## config.mk

```make
export PLATFORM = asap7
export DESIGN_NAME = memory_access_flat
export DESIGN_NICKNAME = d
export VERILOG_FILES = /design/src/rtl/memory_access_pkg.sv /design/src/rtl/memory_access_if.sv /design/src/rtl/memory_access_load_align.sv /design/src/rtl/memory_access.sv /design/src/flat_wrapper.sv
export SDC_FILE = /design/constraint.sdc
export NUM_CORES = 1
export LEC_CHECK = 0
export BUFFER_PORTS_ARGS = -buffer_cell BUFx2_ASAP7_75t_R
export CORE_ASPECT_RATIO = 0.5
export CORE_UTILIZATION = 59
export CORNER = WC
export CTS_CLUSTER_DIAMETER = 40
export DETAILED_ROUTE_END_ITERATION = 10
export GPL_ROUTABILITY_DRIVEN = 0
export GPL_TIMING_DRIVEN = 0
export HOLD_SLACK_MARGIN = 12.0
export PLACE_DENSITY = 0.88
export SLEW_MARGIN = 15
export SYNTH_ARGS = -nofsm -noshare
export SYNTH_HDL_FRONTEND = slang
export SYNTH_SLANG_ARGS = --single-unit
```

## constraint.sdc

```tcl
# times in ps, capacitances in fF
create_clock -name clk -period 1245 [get_ports clk]
set_clock_uncertainty 20 [all_clocks]
set_input_delay 186.75 -clock clk [delete_from_list [all_inputs] [get_ports clk]]
set_output_delay 186.75 -clock clk [all_outputs]
set_load 1 [all_outputs]
```

## src/rtl/memory_access_pkg.sv

```systemverilog
// Shared constants, bus request type and lane helpers for the memory_access stage.
// Width, LSU size and bus command codes are common with the execute stage.
package memory_access_pkg;

    localparam int CPU_ADDR_WIDTH  = 32;
    localparam int CPU_DATA_WIDTH  = 32;
    localparam int CPU_REG_WIDTH   = 32;
    localparam int CPU_REGNO_WIDTH = 5;
    localparam int CPU_LSUOP_WIDTH = 2;

    localparam logic [CPU_LSUOP_WIDTH-1:0] CPU_LSU_IDLE = 2'd0;
    localparam logic [CPU_LSUOP_WIDTH-1:0] CPU_LSU_BYTE = 2'd1;
    localparam logic [CPU_LSUOP_WIDTH-1:0] CPU_LSU_HALF = 2'd2;
    localparam logic [CPU_LSUOP_WIDTH-1:0] CPU_LSU_WORD = 2'd3;

    localparam logic [1:0] CPU_BUS_IDLE  = 2'd0;
    localparam logic [1:0] CPU_BUS_READ  = 2'd1;
    localparam logic [1:0] CPU_BUS_WRITE = 2'd2;

    typedef struct packed {
        logic [CPU_ADDR_WIDTH-1:0] addr;
        logic [1:0]                cmd;
        logic [CPU_DATA_WIDTH-1:0] wdata;
        logic [3:0]                be;
    } bus_req_t;

    // Big-endian lanes: byte 0 lives in bits 31:24.
    function automatic logic [3:0] lane_be(input logic [CPU_LSUOP_WIDTH-1:0] op,
                                           input logic [1:0] addr_lo);
        logic [3:0] be;
        be = 4'b0000;
        case (op)
            CPU_LSU_BYTE: be = 4'b1000 >> addr_lo;
            CPU_LSU_HALF: be = addr_lo[1] ? 4'b0011 : 4'b1100;
            CPU_LSU_WORD: be = 4'b1111;
            default:      be = 4'b0000;
        endcase
        return be;
    endfunction

    function automatic logic [CPU_DATA_WIDTH-1:0] lane_wdata(input logic [CPU_LSUOP_WIDTH-1:0] op,
                                                             input logic [CPU_DATA_WIDTH-1:0] data);
        logic [CPU_DATA_WIDTH-1:0] wdata;
        wdata = data;
        case (op)
            CPU_LSU_BYTE: wdata = {4{data[7:0]}};
            CPU_LSU_HALF: wdata = {2{data[15:0]}};
            default:      wdata = data;
        endcase
        return wdata;
    endfunction

    function automatic logic misaligned_access(input logic [CPU_LSUOP_WIDTH-1:0] op,
                                               input logic [1:0] addr_lo);
        return ((op == CPU_LSU_HALF) && addr_lo[0]) ||
               ((op == CPU_LSU_WORD) && (addr_lo != 2'b00));
    endfunction

endpackage

```

## src/rtl/memory_access_if.sv

```systemverilog
// Data-bus interface between the memory stage (master) and the data memory (slave).
interface memory_access_if;
    import memory_access_pkg::*;

    logic [CPU_ADDR_WIDTH-1:0] addr;
    logic [1:0]                cmd;
    logic [CPU_DATA_WIDTH-1:0] wdata;
    logic [3:0]                be;
    logic                      rdy;
    logic [CPU_DATA_WIDTH-1:0] rdata;
    logic                      dvalid;

    modport master (output addr, cmd, wdata, be, input rdy, rdata, dvalid);
    modport slave  (input addr, cmd, wdata, be, output rdy, rdata, dvalid);

endinterface

```

## src/rtl/memory_access_load_align.sv

```systemverilog
// Combinational load lane extraction (big-endian) with sign/zero extension.
module load_align
    import memory_access_pkg::*;
(
    input  logic [CPU_DATA_WIDTH-1:0]  rdata,
    input  logic [1:0]                 addr_lo,
    input  logic [CPU_LSUOP_WIDTH-1:0] op,
    input  logic                       ext,
    output logic [CPU_REG_WIDTH-1:0]   data
);

    logic [7:0]  lane_byte;
    logic [15:0] lane_half;

    always_comb begin
        lane_byte = rdata[31:24];
        lane_half = addr_lo[1] ? rdata[15:0] : rdata[31:16];
        case (addr_lo)
            2'd0:    lane_byte = rdata[31:24];
            2'd1:    lane_byte = rdata[23:16];
            2'd2:    lane_byte = rdata[15:8];
            default: lane_byte = rdata[7:0];
        endcase
    end

    always_comb begin
        data = rdata;
        case (op)
            CPU_LSU_BYTE: data = {{24{ext & lane_byte[7]}}, lane_byte};
            CPU_LSU_HALF: data = {{16{ext & lane_half[15]}}, lane_half};
            default:      data = rdata;
        endcase
    end

endmodule

```

## src/rtl/memory_access.sv

```systemverilog
// Ultiparc memory stage: one data-bus transaction per load/store, stalls until done.
// Optional MEMACC_ALIGN_CHECK_EN turns misaligned HALF/WORD accesses into an o_addr_err pulse.
module memory_access
    import memory_access_pkg::*;
(
    input  logic                       clk,
    input  logic                       nrst,
    input  logic                       i_fetch_stall,
    output logic                       o_mem_stall,
    input  logic [CPU_REGNO_WIDTH-1:0] i_rd_no,
    input  logic [CPU_ADDR_WIDTH-1:0]  i_alu_result,
    input  logic [CPU_LSUOP_WIDTH-1:0] i_lsu_op,
    input  logic                       i_lsu_lns,
    input  logic                       i_lsu_ext,
    input  logic [CPU_DATA_WIDTH-1:0]  i_mem_data,
    memory_access_if.master            dbus,
    output logic [CPU_REGNO_WIDTH-1:0] o_rd_no,
    output logic [CPU_REG_WIDTH-1:0]   o_rd_val,
    output logic                       o_addr_err
);

    localparam logic [1:0] ST_IDLE = 2'd0;
    localparam logic [1:0] ST_CMD  = 2'd1;
    localparam logic [1:0] ST_RESP = 2'd2;
    localparam logic [1:0] ST_DONE = 2'd3;

    logic [1:0]               state;
    bus_req_t                 req_q;
    logic                     is_load_q;
    logic                     misalign_q;
    logic [CPU_REG_WIDTH-1:0] load_data_q;
    logic [CPU_REG_WIDTH-1:0] align_data;
    logic                     mem_op;
    logic                     misaligned;

    assign mem_op = (i_lsu_op != CPU_LSU_IDLE);

`ifdef MEMACC_ALIGN_CHECK_EN
    assign misaligned = misaligned_access(i_lsu_op, i_alu_result[1:0]);
`else
    assign misaligned = 1'b0;
`endif

    assign o_mem_stall = ((state == ST_IDLE) && mem_op) || (state == ST_CMD) || (state == ST_RESP);

    assign dbus.addr  = req_q.addr;
    assign dbus.wdata = req_q.wdata;
    assign dbus.be    = req_q.be;
    assign dbus.cmd   = (state == ST_CMD) ? req_q.cmd : CPU_BUS_IDLE;

    // The request is captured once on leaving IDLE so the bus sees a stable command until accept.
    always_ff @(posedge clk or negedge nrst) begin
        if (!nrst) begin
            state      <= ST_IDLE;
            req_q      <= '0;
            is_load_q  <= 1'b0;
            misalign_q <= 1'b0;
        end else begin
            case (state)
                ST_IDLE: begin
                    if (mem_op) begin
                        is_load_q  <= i_lsu_lns;
                        misalign_q <= misaligned;
                        if (misaligned) begin
                            state <= ST_DONE;
                        end else begin
                            req_q.addr  <= {i_alu_result[CPU_ADDR_WIDTH-1:2], 2'b00};
                            req_q.cmd   <= i_lsu_lns ? CPU_BUS_READ : CPU_BUS_WRITE;
                            req_q.wdata <= lane_wdata(i_lsu_op, i_mem_data);
                            req_q.be    <= lane_be(i_lsu_op, i_alu_result[1:0]);
                            state       <= ST_CMD;
                        end
                    end
                end
                ST_CMD: begin
                    if (dbus.rdy) begin
                        state <= is_load_q ? ST_RESP : ST_DONE;
                    end
                end
                ST_RESP: begin
                    if (dbus.dvalid) begin
                        state <= ST_DONE;
                    end
                end
                ST_DONE: begin
                    if (!i_fetch_stall) begin
                        state <= ST_IDLE;
                    end
                end
                default: state <= ST_IDLE;
            endcase
        end
    end

    load_align u_load_align (
        .rdata   (dbus.rdata),
        .addr_lo (i_alu_result[1:0]),
        .op      (i_lsu_op),
        .ext     (i_lsu_ext),
        .data    (align_data)
    );

    always_ff @(posedge clk or negedge nrst) begin
        if (!nrst) begin
            load_data_q <= '0;
        end else if ((state == ST_RESP) && dbus.dvalid) begin
            load_data_q <= align_data;
        end
    end

    // Stores and misaligned loads retire to R0 so writeback never corrupts a register.
    always_ff @(posedge clk or negedge nrst) begin
        if (!nrst) begin
            o_rd_no  <= '0;
            o_rd_val <= '0;
        end else if (!(o_mem_stall || i_fetch_stall)) begin
            if (state == ST_DONE) begin
                o_rd_no  <= (is_load_q && !misalign_q) ? i_rd_no : '0;
                o_rd_val <= is_load_q ? load_data_q : i_alu_result;
            end else begin
                o_rd_no  <= i_rd_no;
                o_rd_val <= i_alu_result;
            end
        end
    end

`ifdef MEMACC_ALIGN_CHECK_EN
    logic addr_err_q;

    always_ff @(posedge clk or negedge nrst) begin
        if (!nrst) begin
            addr_err_q <= 1'b0;
        end else begin
            addr_err_q <= (state == ST_IDLE) && mem_op && misaligned;
        end
    end

    assign o_addr_err = addr_err_q;
`else
    assign o_addr_err = 1'b0;
`endif

endmodule

```

## src/flat_wrapper.sv

```systemverilog
// flat-port wrapper written by rule: the top's interface ports become plain ports
module memory_access_flat import memory_access_pkg::*;
  (clk, nrst, i_fetch_stall, o_mem_stall, i_rd_no, i_alu_result, i_lsu_op, i_lsu_lns, i_lsu_ext, i_mem_data, o_rd_no, o_rd_val, o_addr_err, dbus_addr, dbus_cmd, dbus_wdata, dbus_be, dbus_rdy, dbus_rdata, dbus_dvalid);
  memory_access_if dbus_i ();
  input  logic clk;
  input  logic nrst;
  input  logic i_fetch_stall;
  output logic o_mem_stall;
  input  logic [CPU_REGNO_WIDTH-1:0] i_rd_no;
  input  logic [CPU_ADDR_WIDTH-1:0] i_alu_result;
  input  logic [CPU_LSUOP_WIDTH-1:0] i_lsu_op;
  input  logic i_lsu_lns;
  input  logic i_lsu_ext;
  input  logic [CPU_DATA_WIDTH-1:0] i_mem_data;
  output logic [CPU_REGNO_WIDTH-1:0] o_rd_no;
  output logic [CPU_REG_WIDTH-1:0] o_rd_val;
  output logic o_addr_err;
  output wire logic [$bits(dbus_i.addr)-1:0] dbus_addr;
  output wire logic [$bits(dbus_i.cmd)-1:0] dbus_cmd;
  output wire logic [$bits(dbus_i.wdata)-1:0] dbus_wdata;
  output wire logic [$bits(dbus_i.be)-1:0] dbus_be;
  input wire logic [$bits(dbus_i.rdy)-1:0] dbus_rdy;
  input wire logic [$bits(dbus_i.rdata)-1:0] dbus_rdata;
  input wire logic [$bits(dbus_i.dvalid)-1:0] dbus_dvalid;
  assign dbus_addr = dbus_i.addr;
  assign dbus_cmd = dbus_i.cmd;
  assign dbus_wdata = dbus_i.wdata;
  assign dbus_be = dbus_i.be;
  assign dbus_i.rdy = dbus_rdy;
  assign dbus_i.rdata = dbus_rdata;
  assign dbus_i.dvalid = dbus_dvalid;
  memory_access u_core (.clk(clk), .nrst(nrst), .i_fetch_stall(i_fetch_stall), .o_mem_stall(o_mem_stall), .i_rd_no(i_rd_no), .i_alu_result(i_alu_result), .i_lsu_op(i_lsu_op), .i_lsu_lns(i_lsu_lns), .i_lsu_ext(i_lsu_ext), .i_mem_data(i_mem_data), .dbus(dbus_i), .o_rd_no(o_rd_no), .o_rd_val(o_rd_val), .o_addr_err(o_addr_err));
endmodule
```

# Word-level counts from Yosys, hierarchy flattened
# Cells that the tools add are included.
dict set report classes {
  n_eq_ne 12
  n_shift 1
  mux 18
  bitwise_logic 2
  n_reduce_logical 10
}
# op n
set op_table {}
lappend op_table {{$pmux W32 S2} 2}
lappend op_table {{$mux W32} 2}
lappend op_table {{$pmux W8 S3} 1}
lappend op_table {{$mux W16} 1}
lappend op_table {{$mux W2} 6}
lappend op_table {{$pmux W4 S3} 1}
lappend op_table {{$eq A2 B2 Y1 const B} 5}
lappend op_table {{$mux W5} 2}
lappend op_table {{$pmux W2 S4} 1}
lappend op_table {{$eq A2 B1 Y1 const B} 3}
lappend op_table {{$ne A2 B2 Y1 const B} 3}
lappend op_table {{$logic_not A2 Y1} 2}
lappend op_table {{$mux W4} 1}
lappend op_table {{$reduce_and A4 Y1} 1}
lappend op_table {{$shr A4 B2 Y4 const A} 1}
lappend op_table {{$logic_or A1 B1 Y1} 3}
lappend op_table {{$and A1 B1 Y1} 2}
lappend op_table {{$logic_and A1 B1 Y1} 2}
lappend op_table {{$ne A2 B1 Y1 const B} 1}
lappend op_table {{$reduce_and A2 Y1} 1}
lappend op_table {{$reduce_bool A2 Y1} 1}
lappend op_table {{$mux W1} 1}
dict set report totals {
  regBits 140
  out_inout_bits 109
  elab_cells 52
}

# Depth between registers and ports, before layout
# Gate-level depths: netlist (run 1).
dict set report depth {
  depth_word 5
  ltp_mapped 8
  depth_no_buf 5
}

# Cells and area by module
# From an unflattened synthesis (run 1), not the netlist that was laid out.
dict set report unflattened {
  hier_cells 925
  hier_area_um2 121.437
}
# mod n_inst cells_per_inst area_per_inst_um2 seq_area_each_um2
set by_module_without_submodules {}
lappend by_module_without_submodules {memory_access 1 790 107.834 52.692}
lappend by_module_without_submodules {load_align 1 135 13.603 0.000}

# Least setup slack after synthesis (run 1)
# No wires, ideal clock.
dict set report synth_path {
  path_type {input-to-output}
  from {input port i_lsu_op[1]}
  to {output port o_mem_stall}
  arrival_time_ps 315.4
  t_required_ps 1038.2
  path_slack_ps 722.8
  stages 3
  n_path_buf 1
  cell_sequence {BUFx3 OR3x1 AND2x2}
}
dict set report synth_via {
  elab_chain_len 4
}
# item line_no
set synth_rtl {}
lappend synth_rtl {{start: declaration} flat_wrapper.sv:11} ;# input logic [CPU_LSUOP_WIDTH-1:0] i_lsu_op;
lappend synth_rtl {{$reduce_bool A2 Y1} memory_access.sv:36} ;# assign mem_op = (i_lsu_op != CPU_LSU_IDLE);
lappend synth_rtl {{$logic_and A1 B1 Y1} memory_access.sv:44} ;# assign o_mem_stall = ((state == ST_IDLE) && mem_op) || (state == ST_CMD) || (state == ST_RESP);
lappend synth_rtl {{$logic_or A1 B1 Y1 (2 in series)} memory_access.sv:44}
lappend synth_rtl {{end: declaration} flat_wrapper.sv:8} ;# output logic o_mem_stall;
# No other way between the ends.

# Worst setup path in the final report (run 1)
dict set report layout_path {
  from {register u_core.state[1]}
  to {output port dbus_cmd[1]}
}
dict set report layout_via {
  elab_chain_len 2
}
# item line_no
set layout_rtl {}
lappend layout_rtl {{start: declaration} memory_access.sv:27} ;# logic [1:0] state;
lappend layout_rtl {{start signal: assignment} memory_access.sv:77} ;# state <= is_load_q ? ST_RESP : ST_DONE;
lappend layout_rtl {{$eq A2 B1 Y1} memory_access.sv:49} ;# assign dbus.cmd = (state == ST_CMD) ? req_q.cmd : CPU_BUS_IDLE;
lappend layout_rtl {{$mux W2} memory_access.sv:49}
lappend layout_rtl {{end: declaration} flat_wrapper.sv:19} ;# output wire logic [$bits(dbus_i.cmd)-1:0] dbus_cmd;
# No other way between the ends.

==> summary.txt, run 1 <==
Outcome
  • Status: finished clean

Setup path
  • Worst R2R Setup Slack: 754 ps
  • Critical Path RT: 1038 ps
  • Critical path buffers and inverters: 3
  • Reg2reg end: u_core.o_rd_no[2]
  • Most used cell, CP: BUFx2
  • Critical Path AT: approximately 430 ps
  • Slowest stage delay, CP: 105 ps
  • Startpoint types: register
  • Critical path class: register to primary output
  • Worst r2r src: u_core.state[1]
  • Reg2reg path depth: 6
  • CP delay by family, top: buffers and inverters
  • CP Cell Sequence: BUFx2, BUFx2, AND3x1, BUFx2
  • Slowest CP cell: DFFASRHQNx1
  • Worst-path fanout max: 10
  • CP endpoint kind: primary output

Yosys
  • Synth top area cells: DFFASRHQNx1 (47%), BUFx2 (8.9%), AO21x1 (6.1%), AOI21x1 (5.6%), NAND2x1 (5.2%)
  • Seq/Total Area, Yosys: 0.468
  • Yosys warns: 1
  • Synth area leader: DFFASRHQNx1
  • Synth cell types: 29
  • Ys async rst share: 1.00
  • Synth Area per Inst: 0.136 sq um
  • Post-synthesis compound-gate area fraction: 0.262
  • Synth Instances: 831
  • Synth Register Bits: 139
  • Simple-gate share of the synthesized area: 0.126
  • Adder-Cell Fraction of Synth Area: 0
  • Largest family of logic cells by synthesized area: compound AO/OA/AOI/OAI gates
  • XOR/XNOR share of the synthesized area: 0.00142
  • Mapped cell area: 113 sq um
  • Share of the synthesized area in the top cell type: 0.468
  • Ys flop type: DFFASRHQNx1

Clock network
  • # Post-CTS Setup Buffers: 0
  • H-tree depth: 4
  • Worst-Skew Late Latency: 124 ps
  • TritonCTS clock tree: built
  • CTS Hold Bufs: 0
  • Clk slew on worst S/H paths: approximately 24 ps
  • Root Buffer: BUFx4
  • # clock sinks: about 140
  • TritonCTS Buffers: 17
  • Cts repair resizes: 0
  • Clock Tree Buf Depth: 2

Route
  • DR vias/cell: 7.02
  • ANT nets after route: 0
  • Drt wl/cell: 2.11 microns
  • DRT iter0 DRCs: 273
  • Drt drc: 0
  • Vias: 9037
  • WL final: ~2700 microns
  • Detailed Routing Iterations Pass 1: 4

Power and ir drop
  • Internal: roughly 370 uW
  • Sw Ratio: 0.340
  • Max IR drop VDD: between 1 and 1.5 mV
  • Sequential power share: 0.375
  • LEAKAGE: between 1 and 1.5 uW
  • Comb power frac: 0.444
  • Pwr dens: 3900 mW/mm^2
  • Clk pwr share: 0.181
  • Net Sw Power: 189 uW

Timing
  • Worst-Margin Slew: 144 ps
  • Min Hold Slack: 43.5 ps
  • Slew HR: 0.550
  • Period minus WS final: 634 ps
  • Final Setup Violations: 0
  • Fin. Hold Viols: 0
  • Max Clock Freq: 1.58 GHz
  • RSZ-0062 raised after global routing: no
  • Fin. max-slew vios: 0
  • Setup TNS: 0 ps
  • Tcrit/Tclk final: 0.509

Finish
  • Filler Cells Inserted: 929
  • P&R area growth vs syn: 26.5%
  • Ant. Diodes: 0
  • Nets: 1315
  • Design area: 143 sq um
  • Share of cells above drive strength 1: 0.433

Placement
  • Post-DP Area: ~140 sq um
  • Post-DP HPWL: 2150 microns
  • Port-buffer cells: 213

Die
  • Core area: between 150 and 200 sq um
  • Rows: 35
  • Starting Density: 0.612
  • I/O pins: 219
  • Die Span Y: 11.8 microns
  • Die X: 21.5 microns
  • Die Area: 254 sq um

GRT
  • Pin count of the biggest net entering global routing: 61
  • GRT Total Usage: 0.132
  • Vias in the first global route: 8423
  • GR Overflow Total: 0
  • First-pass GRT wire length: 4230 microns

Run
  • Max-Cap Viols: 0

Min path
  • Hold WC Path Type: input port to async pin
[metal layers]
metal,wire [microns],part of all wire,global-route usage,vias to the layer above
M7,0,0,0,-
M3,1250,0.46,0.249,865
M4,422,0.16,0.0507,174
M5,196,0.072,0.0604,4
M1,-,-,-,3274
M2,843,0.31,0.295,4720
M6,0,0,0,0
[Yosys cell counts, types with 2 or more instances]
cell / instances
DFFASRHQNx1: 139
BUFx2: 137
INVx1: 119
AO21x1: 78
NAND2x1: 67
AND2x2: 66
AOI21x1: 54
OA211x2: 40
AO32x1: 26
AOI22x1: 25
OA21x2: 15
AND3x1: 13
AO22x1: 10
OR2x2: 8
OR3x1: 6
OAI22x1: 5
OAI21x1: 4
AO222x2: 3
BUFx3: 3
BUFx6f: 3
INVx2: 2
[cells by family (layout without fill, tap and decap cells)]
group | count (synthesis) | count (layout)
other | 2 | 142
AO/OA/AOI/OAI | 263 | 263
AND/OR/NAND/NOR | 162 | 162
buffers and inverters | 264 | 511
flip-flops | 139 | 139
XOR/XNOR | 1 | 1
[flip-flops by register name, summed over array words and instances, names as in the netlist]
register            cells
u_core.dbus.be          4
u_core.o_rd_no          5
u_core.o_rd_val        32
u_core.state            2
u_core.load_data_q     32
u_core.dbus.addr       30
u_core.req_q            2
u_core.dbus.wdata      32
[power by group through the flow]
stage	clock network, uW	logic (uW)	registers, uW
finish	101	247	208
global route	105	260	211
CTS	101	247	208
detailed placement	0	246	211
global placement	0	241	210
floorplan	0	176	205
[cell usage in the layout (no fill, tap or decap)]
cell and instances:
INVx5 3, OA22x2 1, DFFASRHQNx1 139, INVx6 1, OA221x2 1, OR3x1 6
AO21x1 78, BUFx2 350, BUFx6f 3, BUFx8 2, NAND2x1 67, AND2x2 66
AOI22x1 25, XOR2x2 1, AO22x1 10, NOR2x1 1, OA21x2 15, INVx2 2
INVx4 3, INVx1 119, OA211x2 40, OR2x2 8, AND3x1 13, AO32x1 26
AO221x1 1, AO222x2 3, INVx3 3, BUFx4 1, OAI21x1 4, TIEHIx1 139
CKINVDCx5p33 1, OAI22x1 5, BUFx3 3, BUFx10 18, AOI21x1 54, TIELOx1 3
BUFx24 2, AND4x1 1
[per-stage QoR]
step	utilization	worst slack, ps	instances	power (uW)
3_5_place_dp	0.746	677	1256	456
3_3_place_gp	0.740	608	1254	451
2_1_floorplan	-	723	971	381
4_1_cts	0.774	613	1288	556
5_1_grt	0.774	600	1288	576
6_report	0.774	611	1288	556
[cell type report]
cell class	instances	area (sq um)	share of cell area
Multi-Input combinational cell	426	43.9	0.308
Buffer	143	10.7	0.0749
Clock inverter	11	1.22	0.00859
Clock buffer	21	4.02	0.0282
Tie cell	142	6.21	0.0436
Timing Repair Buffer	215	16.5	0.116
Inverter	121	5.32	0.0373
Tap cell	70	2.04	0.0143
Sequential cell	139	52.7	0.369
[worst reg2reg max path, delay by kind of cell (launching register included)]
family	cells	stage delay, ps
buffers and inverters	2	136
DFF	1	111
and+or+nand+nor	2	97
AOI/OAI and AO/OA	2	96
[worst max path at each step]
stage	startpoint	end	slack, ps	cells after the start
2_1_floorplan	i_lsu_op[1]	o_mem_stall	723	3
3_3_place_gp	nrst	u_core.dbus.addr[14]	608	1
3_5_place_dp	i_lsu_op[0]	u_core.load_data_q[22]	677	7
4_1_cts	u_core.state[1]	dbus_cmd[1]	613	4
5_1_grt	u_core.state[1]	dbus_cmd[1]	600	4
6_report	u_core.state[1]	dbus_cmd[1]	611	4
Note: power is estimated with default switching activity, not from simulation.
==> inputs of run 2 (changes only) <==
--- a/config.mk
+++ b/config.mk
@@ -5,16 +5,17 @@
 export SDC_FILE = /design/constraint.sdc
 export NUM_CORES = 1
 export LEC_CHECK = 0
+export ABC_AREA = 1
 export BUFFER_PORTS_ARGS = -buffer_cell BUFx2_ASAP7_75t_R
 export CORE_ASPECT_RATIO = 0.5
-export CORE_UTILIZATION = 59
+export CORE_UTILIZATION = 56
 export CORNER = WC
 export CTS_CLUSTER_DIAMETER = 40
 export DETAILED_ROUTE_END_ITERATION = 10
 export GPL_ROUTABILITY_DRIVEN = 0
 export GPL_TIMING_DRIVEN = 0
 export HOLD_SLACK_MARGIN = 12.0
-export PLACE_DENSITY = 0.88
+export PLACE_DENSITY = 0.83
 export SLEW_MARGIN = 15
 export SYNTH_ARGS = -nofsm -noshare
 export SYNTH_HDL_FRONTEND = slang
==> constraint.sdc (replaced) <==
# times in ps, capacitances in fF
create_clock -name clk -period 610 [get_ports clk]
set_clock_uncertainty 20 [all_clocks]
set_input_delay 91.5 -clock clk [delete_from_list [all_inputs] [get_ports clk]]
set_output_delay 91.5 -clock clk [all_outputs]
set_load 1 [all_outputs]
==> run 2 against run 1 <==
  * Sequential share of layout area decreased by 4.3 points
  * Non-clock buffer count increased by 130
  * Utilization decreased by 1.3 points
  * Cell count increased by 19%
  * Sequential power increased by 100%
  * Area after synthesis increased by 7.1%
  * Critical path type unchanged
  * Largest power group unchanged
==> summary.txt, run 2 <==
Outcome
  • Status: finished clean (unchanged)

GRT
  • Pin count of the biggest net entering global routing: 58 (was 61)
  • Vias in the first global route: 9703 (was 8423)
  • GR Overflow Total: 0 (unchanged)
  • GRT Total Usage: 0.136 (was 0.132)
  • First-pass GRT wire length: 4830 microns (was 4230 microns)

Yosys
  • Synth Instances: 913 (was 831)
  • Synth area leader: DFFASRHQNx1 (unchanged)
  • Mapped cell area: 121 sq um (was 113 sq um)
  • Ys async rst share: 1.00 (unchanged)
  • Synth cell types: 35 (was 29)
  • Ys flop type: DFFASRHQNx1 (unchanged)
  • Yosys warns: 1 (unchanged)
  • Synth Register Bits: 139 (unchanged)
  • Share of the synthesized area in the top cell type: 0.437 (was 0.468)
  • Seq/Total Area, Yosys: 0.437 (was 0.468)
  • Synth top area cells: DFFASRHQNx1 (44%), BUFx2 (5.9%), AO21x1 (5.7%), NAND2x1 (5.6%), AOI21x1 (5.3%) (was DFFASRHQNx1 (47%), BUFx2 (8.9%), AO21x1 (6.1%), AOI21x1 (5.6%), NAND2x1 (5.2%))
  • Synth Area per Inst: 0.132 sq um (was 0.136 sq um)
  • Most instantiated cells after synthesis: INVx1 (144), DFFASRHQNx1 (139), BUFx2 (98) (was DFFASRHQNx1 (139), BUFx2 (137), INVx1 (119))
  • Most used standard cell by instance count after synthesis: INVx1 (was DFFASRHQNx1)

Die
  • Core area: 212 sq um (was 184 sq um)
  • I/O pins: 219 (unchanged)
  • Starting Density: 0.569 (was 0.612)
  • Die X: 22.8 microns (was 21.5 microns)
  • Die Span Y: 12.4 microns (was 11.8 microns)
  • Rows: 38 (was 35)
  • Die Area: 282 sq um (was 254 sq um)

Clock network
  • # Post-CTS Setup Buffers: 0 (unchanged)
  • H-tree depth: 4 (unchanged)
  • Worst-Skew Late Latency: 126 ps (was 124 ps)
  • TritonCTS Buffers: 17 (unchanged)
  • Clock Tree Buf Depth: 2 (unchanged)
  • # clock sinks: 139 (unchanged)
  • Clk slew on worst S/H paths: 23 ps (was 24 ps)
  • Root Buffer: BUFx4 (unchanged)
  • TritonCTS clock tree: built (unchanged)

Finish
  • P&R area growth vs syn: 33.9% (was 26.5%)
  • Commonest non-fill, non-tap cell in the layout: BUFx2 (unchanged)
  • Largest registers: u_core.dbus.wdata: 32 flops, u_core.load_data_q: 32 flops, u_core.o_rd_val: 32 flops (unchanged)
  • Most frequent cells in the layout: BUFx2 (465), INVx1 (144), DFFASRHQNx1 (139), TIEHIx1 (139), AO21x1 (79) (was BUFx2 (350), DFFASRHQNx1 (139), TIEHIx1 (139), INVx1 (119), AO21x1 (78))
  • Post-route insts no fill: 1529 (was 1288)
  • Nets: 1550 (was 1315)
  • Ant. Diodes: 0 (unchanged)
  • Share of cells above drive strength 1: 0.433 (about the same)
  • Filler Cells Inserted: 1037 (was 929)

Setup path
  • Critical path class: register to primary output (unchanged)
  • Worst-path fanout max: 8 (was 10)
  • Critical Path AT: 439 ps (was 427 ps)
  • Critical Path RT: 499 ps (was 1038 ps)
  • Startpoint types: register (unchanged)
  • CP endpoint kind: primary output (unchanged)

Timing
  • Worst-Margin Slew: 206 ps (was 144 ps)
  • Fin. max-slew vios: 0 (unchanged)
  • RSZ-0062 raised after global routing: no (unchanged)
  • Setup TNS: 0 ps (unchanged)
  • Final Setup Violations: 0 (unchanged)
  • Period minus WS final: between 500 and 600 ps
  • Tcrit/Tclk final: 0.903
  • Slew HR: 0.356 (was 0.550)
  • Fin. Hold Viols: 0 (unchanged)
  • Min Hold Slack: 16.2 ps (was 43.5 ps)
  • Max Clock Freq: 1.82 GHz

Power and ir drop
  • Max IR drop VDD: 3.39 mV (was 1.20 mV)
  • Pwr dens: 7950 mW/mm^2 (was 3900 mW/mm^2)
  • Pwr Total: 1280 uW (was 556 uW)
  • LEAKAGE: 1.61 uW (was 1.41 uW)

Route
  • DRT iter0 DRCs: 236 (was 273)
  • WL final: 3080 microns (was 2720 microns)
  • Drt drc: 0 (unchanged)
  • ANT nets after route: 0 (unchanged)
  • DR vias/cell: 6.71 (was 7.02)
  • Drt wl/cell: 2.01 microns (was 2.11 microns)
  • Vias: 10300 (was 9037)
  • Detailed Routing Iterations Pass 1: 4 (unchanged)

Placement
  • Port-buffer cells: 211 (was 213)
  • Post-DP HPWL: 2290 microns (was 2150 microns)
  • Inst Count DP: 1342 (was 1256)

Min path
  • Hold WC Path Type: input port to register (was input port to async pin)

Run
  • Max-Cap Viols: 0 (unchanged)
==> run 2: changes by cell type after synthesis, moves of 33 or more <==
cell     previous run  this run
OA21x2             15        55
BUFx2             137        98
AND3x1             13        46
NOR2x1              1        50
OA211x2            40         0
OAI21x1             4        55
==> run 2: layout make-up <==
type	count	area, sq um	share of cell area
flip-flops and latches	139	52.7	0.326
multi-input cells	503	50.7	0.314
repair buffers	368	27.7	0.171
plain buffers	120	10.5	0.0648
inverters	149	6.78	0.0420
tie cells	142	6.21	0.0384
clock buffers	22	4.10	0.0254
well taps	76	2.22	0.0137
clock inverters	10	0.773	0.00478
==> run 2: cells by family (layout without fill, tap and decap cells) <==
family | Yosys count | after routing | synth area share
flip-flops | 139 | 139 | 0.437
buffers and inverters | 269 | 669 | 0.143
AND/OR/NAND/NOR | 228 | 228 | 0.173
AO/OA/AOI/OAI | 275 | 275 | 0.246
other | 2 | 142 | 0.000725
==> run 2: worst max-delay path: stages, from the launching register on <==
cell and delay (ps):
DFFASRHQNx1 122, INVx1 68, NAND2x2 46, AND2x2 46
BUFx2 31
==> run 2: worst paths after layout <==
kind	from	endpoint	slack [ps]	depth (start not counted)
min in group asynchronous	nrst	u_core.dbus.addr[20]	18	4
hold reg to reg	u_core.load_data_q[5]	u_core.load_data_q[5]	62	1
setup reg to reg	u_core.state[0]	u_core.dbus.wdata[20]	97	8
max in group asynchronous	nrst	u_core.dbus.wdata[2]	425	5
setup / recovery	u_core.state[0]	o_mem_stall	59	4
hold / removal	dbus_rdata[15]	u_core.load_data_q[15]	16	4
==> run 2: where the power goes <==
| part | internal (uW) | switching [uW] |
|---|---|---|
| sequential | 370 | 47.7 |
| combinational | 331 | 336 |
| clock | 113 | 84.7 |
==> run 2: metal layers <==
| layer | up-vias | global-route usage | wire [microns] |
|---|---|---|---|
| M7 | - | 0 | 0 |
| M6 | 0 | 0 | 0 |
| M5 | 0 | 0.0405 | 147 |
| M4 | 174 | 0.0417 | 402 |
| M3 | 911 | 0.279 | 1510 |
| M2 | 5424 | 0.307 | 1020 |
| M1 | 3752 | - | - |
==> run 2: per-stage QoR <==
stage / utilization / area (sq um) / setup slack (ps)
6_report: 0.761 / 162 / 59.3
3_5_place_dp: 0.685 / 145 / 136
3_3_place_gp: 0.681 / 144 / 61.5
4_1_cts: 0.759 / 161 / 64.3
2_1_floorplan: - / 127 / 193
5_1_grt: 0.761 / 162 / 43.7
==> run 2: repair_timing <==
item                      4_1_cts  5_1_grt
gates resized for setup         0        0
hold buffers                  147        8
hold endpoints to repair      168       10
